[config.mk]
export PLATFORM = ihp-sg13g2
export DESIGN_NAME = reg_bank16_16
export DESIGN_NICKNAME = d
export VERILOG_FILES = /design/src/rtl/reg_bank16_16.sv
export SDC_FILE = /design/constraint.sdc
export NUM_CORES = 1
export LEC_CHECK = 0
export ABC_AREA = 0
export BUFFER_PORTS_ARGS = -buffer_cell sg13g2_buf_2
export CORE_MARGIN = 30
export CORE_UTILIZATION = 45
export CTS_CLUSTER_DIAMETER = 120
export CTS_CLUSTER_SIZE = 4
export DETAILED_ROUTE_END_ITERATION = 16
export PLACE_DENSITY = 0.68
export SKIP_CTS_REPAIR_TIMING = 1
export SLEW_MARGIN = 20
export SYNTH_ARGS = -nofsm -noshare
export SYNTH_HDL_FRONTEND = slang
export SYNTH_SLANG_ARGS = --single-unit
[constraint.sdc]
create_clock -name clk -period 16.5 [get_ports clk]
set_clock_uncertainty 0.05 [all_clocks]
set_input_delay 2.475 -clock clk [delete_from_list [all_inputs] [get_ports clk]]
set_output_delay 2.475 -clock clk [all_outputs]
set_load 0.02 [all_outputs]
[src/rtl/reg_bank16_16.sv]
// reg_bank16_16: 16 x 16-bit register bank with one write/modify port.
// Supports plain write, wrap-around add and a sequenced clear-all that
// zeroes one entry per cycle. busy/ack/err give handshake feedback, and
// every entry is exposed as a direct register output (mem0..mem15).
module reg_bank16_16 #(
  parameter int WIDTH = 16,
  parameter int DEPTH = 16
) (
  input  logic             clk,
  input  logic             rst,
  input  logic [1:0]       op,
  input  logic [3:0]       addr,
  input  logic [WIDTH-1:0] wdata,
  output logic             busy,
  output logic             ack,
  output logic             err,
  output logic [WIDTH-1:0] mem0,
  output logic [WIDTH-1:0] mem1,
  output logic [WIDTH-1:0] mem2,
  output logic [WIDTH-1:0] mem3,
  output logic [WIDTH-1:0] mem4,
  output logic [WIDTH-1:0] mem5,
  output logic [WIDTH-1:0] mem6,
  output logic [WIDTH-1:0] mem7,
  output logic [WIDTH-1:0] mem8,
  output logic [WIDTH-1:0] mem9,
  output logic [WIDTH-1:0] mem10,
  output logic [WIDTH-1:0] mem11,
  output logic [WIDTH-1:0] mem12,
  output logic [WIDTH-1:0] mem13,
  output logic [WIDTH-1:0] mem14,
  output logic [WIDTH-1:0] mem15
);

  localparam logic [1:0] OP_NOP   = 2'd0;
  localparam logic [1:0] OP_WRITE = 2'd1;
  localparam logic [1:0] OP_ADD   = 2'd2;
  localparam logic [1:0] OP_CLEAR = 2'd3;

  typedef enum logic {
    IDLE,
    CLEAR
  } state_t;

  state_t           state_q, state_d;
  logic [3:0]       cnt_q, cnt_d;
  logic             ack_q, ack_d;
  logic             err_q, err_d;
  logic [WIDTH-1:0] mem_q [DEPTH];
  logic [WIDTH-1:0] mem_d [DEPTH];

  // Next-state logic: decode the op in IDLE, walk the clear counter in CLEAR.
  // On the final clear cycle the completion ack takes priority over a
  // rejection err so that the two pulses never coincide.
  always_comb begin
    state_d = state_q;
    cnt_d   = cnt_q;
    mem_d   = mem_q;
    ack_d   = 1'b0;
    err_d   = 1'b0;
    case (state_q)
      IDLE: begin
        case (op)
          OP_WRITE: begin
            mem_d[addr] = wdata;
            ack_d       = 1'b1;
          end
          OP_ADD: begin
            mem_d[addr] = mem_q[addr] + wdata;
            ack_d       = 1'b1;
          end
          OP_CLEAR: begin
            state_d = CLEAR;
            cnt_d   = 4'd0;
          end
          default: begin
          end
        endcase
      end
      CLEAR: begin
        mem_d[cnt_q] = '0;
        if (op != OP_NOP) begin
          err_d = 1'b1;
        end
        if (cnt_q == 4'd15) begin
          state_d = IDLE;
          cnt_d   = 4'd0;
          ack_d   = 1'b1;
          err_d   = 1'b0;
        end else begin
          cnt_d = cnt_q + 4'd1;
        end
      end
      default: begin
        state_d = IDLE;
      end
    endcase
  end

  // State, counter, handshake and entry registers with asynchronous reset.
  always_ff @(posedge clk or posedge rst) begin
    if (rst) begin
      state_q <= IDLE;
      cnt_q   <= 4'd0;
      ack_q   <= 1'b0;
      err_q   <= 1'b0;
      for (int i = 0; i < DEPTH; i++) begin
        mem_q[i] <= '0;
      end
    end else begin
      state_q <= state_d;
      cnt_q   <= cnt_d;
      ack_q   <= ack_d;
      err_q   <= err_d;
      for (int i = 0; i < DEPTH; i++) begin
        mem_q[i] <= mem_d[i];
      end
    end
  end

  assign busy  = (state_q == CLEAR);
  assign ack   = ack_q;
  assign err   = err_q;
  assign mem0  = mem_q[0];
  assign mem1  = mem_q[1];
  assign mem2  = mem_q[2];
  assign mem3  = mem_q[3];
  assign mem4  = mem_q[4];
  assign mem5  = mem_q[5];
  assign mem6  = mem_q[6];
  assign mem7  = mem_q[7];
  assign mem8  = mem_q[8];
  assign mem9  = mem_q[9];
  assign mem10 = mem_q[10];
  assign mem11 = mem_q[11];
  assign mem12 = mem_q[12];
  assign mem13 = mem_q[13];
  assign mem14 = mem_q[14];
  assign mem15 = mem_q[15];

endmodule
* Word-level counts from Yosys, hierarchy flattened *
Cells that the tools add are included.
W data, S select, Z words.

cells by class
  $add $sub $neg = 2
  magnitude comparators = 4
  eq/ne operators = 6
  muxes and demuxes = 23
  bitwise gates (word level) = 5
  reduce and logical (&&, ||, !) cells = 4

operator list
  kind                   number
  $pmux W256 S2          2
  $bwmux W256            2
  $and A256 B256 Y256    1
  $not A256 Y256         1
  $demux W16 S4          2
  $bmux W16 S4           1
  $mux W16               4
  $add A16 B16 Y16       1
  $ge A5 B5 Y1 const B   2
  $lt A5 B1 Y1 const B   2
  $not A4 Y5             2
  $mux W4                2
  $pmux W4 S2            1
  $mux W1                7
  $add A4 B1 Y4 const B  1
  $eq A2 B2 Y1 const B   2
  $eq A4 B4 Y1 const B   1
  $pmux W1 S2            2
  $ne A3 B1 Y1 const B   1
  $eq A2 B1 Y1 const B   1
  $logic_and A1 B1 Y1    2
  $ne A2 B1 Y1 const B   1
  $reduce_bool A2 Y1     1
  $reduce_or A2 Y1       1
  $not A1 Y1             1

storage, ports and cells
  bits in registers = 263
  input port bits = 24
  output and inout port bits = 259
  logic and storage cells = 64

* Longest topological paths before layout *
  word-level depth = 8
  gate-level depth with buffers = 20
  depth with buffers taken out = 13

* Worst setup path after synthesis *
Ideal clock, no wire load.

  kind = input to register
  from = in addr[0]
  to = reg mem_q (netlist bit mem10[13])
  library setup time = 0.123 ns
  arrival time = 4.664 ns
  required time = 16.327 ns
  setup slack = 11.663 ns
  stages = 18
  buffers on the path = 5
  path through = buf_16 -> buf_16 -> mux4_1 -> mux2_1 -> a22oi_1 -> a21o_1 -> buf_4 -> a221oi_1 -> a221oi_1 -> o21ai_1 -> or2_1 -> a221oi_1 -> buf_2 -> or3_1 -> a21oi_2 -> xnor2_1 -> buf_8 -> o21ai_1

on the way
  longest elaborated chain between the ends = 8
  elaborated cells between the ends (all ways) = 14
  classes of those cells = add/sub: 1; order compare: 2; mux: 9; bitwise: 1; reduce/logical: 1

ends and longest elaborated chain
  element                                                                RTL line  RTL
  from (decl)                                                            12        input logic [3:0] addr,
  $not A4 Y5 (not written as such) (*)                                   65, 69
  $bmux W16 S4 (tied with other cells)                                   69        mem_d[addr] = mem_q[addr] + wdata;
  $mux W16 (not written as such) or $logic_and A1 B1 Y1 (tied branches)  69, 65
  $mux W16 (on tied branches)                                            69, 65
  $add A16 B16 Y16 or $demux W16 S4 (tied branches)                      69, 65
  $bwmux W256 (on tied branches)                                         69, 65
  $pmux W256 S2 (*)                                                      63        case (op)
  $pmux W256 S2 (*)                                                      61        case (state_q)
  to (signal, indexed assignment)                                        116       mem_q[i] <= mem_d[i];
  to (decl)                                                              49        logic [WIDTH-1:0] mem_q [DEPTH];

Every way passes the cells marked *; elsewhere a longest branch is shown, timed or not. The select of a mux whose other input is x is not followed.
A chain may end at the register's enable or synchronous reset.

* Worst setup path after layout *
  from = in addr[0]
  to = reg mem_q (netlist bit mem9[14])

Same word-level chain as after synthesis.

==> results_dict.tcl <==
set metrics [dict create \
    dieWidth_um 291 \
    startpoint_type "primary input" \
    synth_area_sq_mm 0.0240 \
    slowest_stage "a221oi_1" \
    multi_input_area_sq_mm 0.00994 \
    grt_overflow 0 \
    synth_fp_nets 1306 \
    drt_iter0_drc 882 \
    antenna_found_initial 0 \
    gp_congestion 0.567 \
    grt_max_degree 17 \
    finalSetupViolCount 0 \
    hold_path.class "reg -> reg" \
    grt_pass1_vias 11900 \
    rows 61 \
    hold_viol 0 \
    place_area_sq_mm 0.0266 \
    yosysTopAreaCell "dfrbpq_1" \
    drv_cap 0 \
    ys_warn_count 1 \
    htreeDepth 4 \
    register_area_sq_mm 0.0129 \
    drive_gt1_share_pct 22.3 \
    synthTopCellsByArea "dfrbpq_1, mux4_1, o21ai_1" \
    slew_viol_final 0 \
    fin_crit_sh_pct 39.3 \
    die_h_um 291 \
    fin_cells 1705 \
    rsz0062_at_grt "no" \
    max_stage_delay_ns 0.42 \
    vdd_drop_max_mv 4.20 \
    tightest_slew_ns 0.496 \
    layout_common_cells "nand2_1, o21ai_1, buf_2, dfrbpq_1, buf_1" \
    ys_ff_latch 263 \
    grt_usage_pct 10.7 \
    status "finished with violations" \
    avgViaCountPerCell 6.88 \
    clkTransAtPathRegs_ns 0.02 \
    critPathRequiredTime_ns 16.71 \
    nWellTaps 0 \
    period_needed_ns 6.49 \
    insertion_delay_ns 0.39 \
    relSlewSlack_pct 80.2 \
    power_density_mw_per_mm2 109 \
    ant_nets 0 \
    fin_util_pct 58.4 \
    avgRoutedWirePerCell_um 41.8 \
    cts_tree "done" \
    dieArea_sq_mm 0.0847 \
    power_leakage_nw 1660 \
    crit_type "in -> reg" \
    cts_buffers 83 \
    cp_max_fo 8 \
    yosysSeqAreaShare_pct 53.6 \
    synth_area_per_cell_sq_um 18.7 \
    core_sq_mm 0.0531 \
    synth_cells 1282 \
    synth.distinct_cells 30 \
    fillers 2643 \
    via_count 11700 \
    dpl.hpwl_um 56700 \
    end_kind "register" \
    nNetsFinal 1716 \
    place_ws_ns 9.73 \
    antenna_cells 0 \
    final_common_cell "nand2_1" \
    fmax_mhz 154 \
    routed_wl_um 71200 \
    final.setup.worst_slack_ns 10.01 \
    violations "max-fanout violations" \
    drc 0 \
    port_buffers 282 \
    root_buffer "buf_8" \
    synth_top_area_share_pct 53.6 \
    start_util_pct 45.2 \
    clkSinkCount 263 \
    path_cells "buf_2 > buf_1 > buf_1 > buf_1 > buf_1 > mux2_1 > mux4_1 > mux2_1 > nor2_1 > a221oi_1 > a221oi_1 > o21ai_1 > or2_1 > a221oi_1 > nor3_1 > or2_1 > a221oi_1 > buf_1 > buf_1 > o21ai_1" \
    final.setup.tns_ns 0 \
    drv_fanout 1 \
    post-place-cells 1607 \
    clockBufferDepth 3 \
    grt_pass1_wl_um 101000 \
    stdcell_area_sq_mm 0.0310 \
    crit_path_frequent_cell "buf_1" \
    io_pins 283 \
    area_growth_pct 29.1 \
    crit_arrival_ns 6.70 \
    drt-pass1-iter-count 5 \
]
==> report_power, final <==
group	total, mW	internal, mW	switching (mW)
sequential	1.39	1.23	0.158
combinational	0.851	0.312	0.538
clock	1.13	0.845	0.287
total	3.37	2.39	0.983
==> worst max-delay path: cells and delay by family <==
family,cells,cell delay [ns]
buffers and inverters,7,1.77
AOI/OAI and AO/OA,6,1.34
and+or+nand+nor,4,0.54
muxes,3,0.58
==> stage by stage <==
stage,hold WS (ns),total power [mW]
final,0.246,3.37
after CTS,0.246,3.37
after detailed placement,0.237,2.23
after floorplan,0.281,1.83
after global placement,0.232,2.21
after global routing,0.256,3.48
==> per-layer routing <==
layer / wire length (um) / up-vias / global-route usage, %
Metal3: 30900 / 380 / 16.6
Metal1: - / 5553 / -
Metal4: 3410 / 10 / 0.629
Metal5: 61 / - / 0
Metal2: 36800 / 5793 / 26.5
==> cell type report <==
class / instances / area share [%]
multi-input combinational: 886 / 32.1
clock buffer: 97 / 14.1
clock inverter: 1 / 0.0175
timing repair buffer: 443 / 12.0
inverter: 15 / 0.263
sequential: 263 / 41.5
==> kinds of logic (layout without fill, tap and decap cells) <==
logic type	Yosys count	after routing	synth area share, %
XOR/XNOR	31	31	1.87
AO/OA/AOI/OAI	329	329	12.7
buffers and inverters	133	556	4.99
AND/OR/NAND/NOR	434	434	14.1
flip-flops	263	263	53.6
multiplexers	92	92	12.7
==> worst paths after layout <==
check	startpoint	endpoint	slack, ns	cells past startpoint
min in group asynchronous	rst	mem4[11]	2.34	2
hold / removal	mem14[7]	mem14[7]	0.25	2
setup reg to reg	mem4[1]	mem9[14]	13.19	15
hold reg to reg	mem14[7]	mem14[7]	0.25	2
max in group asynchronous	rst	mem14[7]	12.57	8
setup / recovery	addr[0]	mem9[14]	10.01	20
==> synth_stat cells (all sizes together) <==
cell    instances
a21oi          19
buf           118
mux2           23
nor2           40
a21o            6
xnor2          25
a221oi          6
nand3b          2
xor2            6
o21ai         289
dfrbpq        263
or2            24
inv            15
and3            5
nor4            1
nand3           4
or3             3
mux4           69
a22oi           9
nor2b          15
and2           13
nand2         290
nand2b         21
nor3           16
Power figures use the tool's default switching activity.
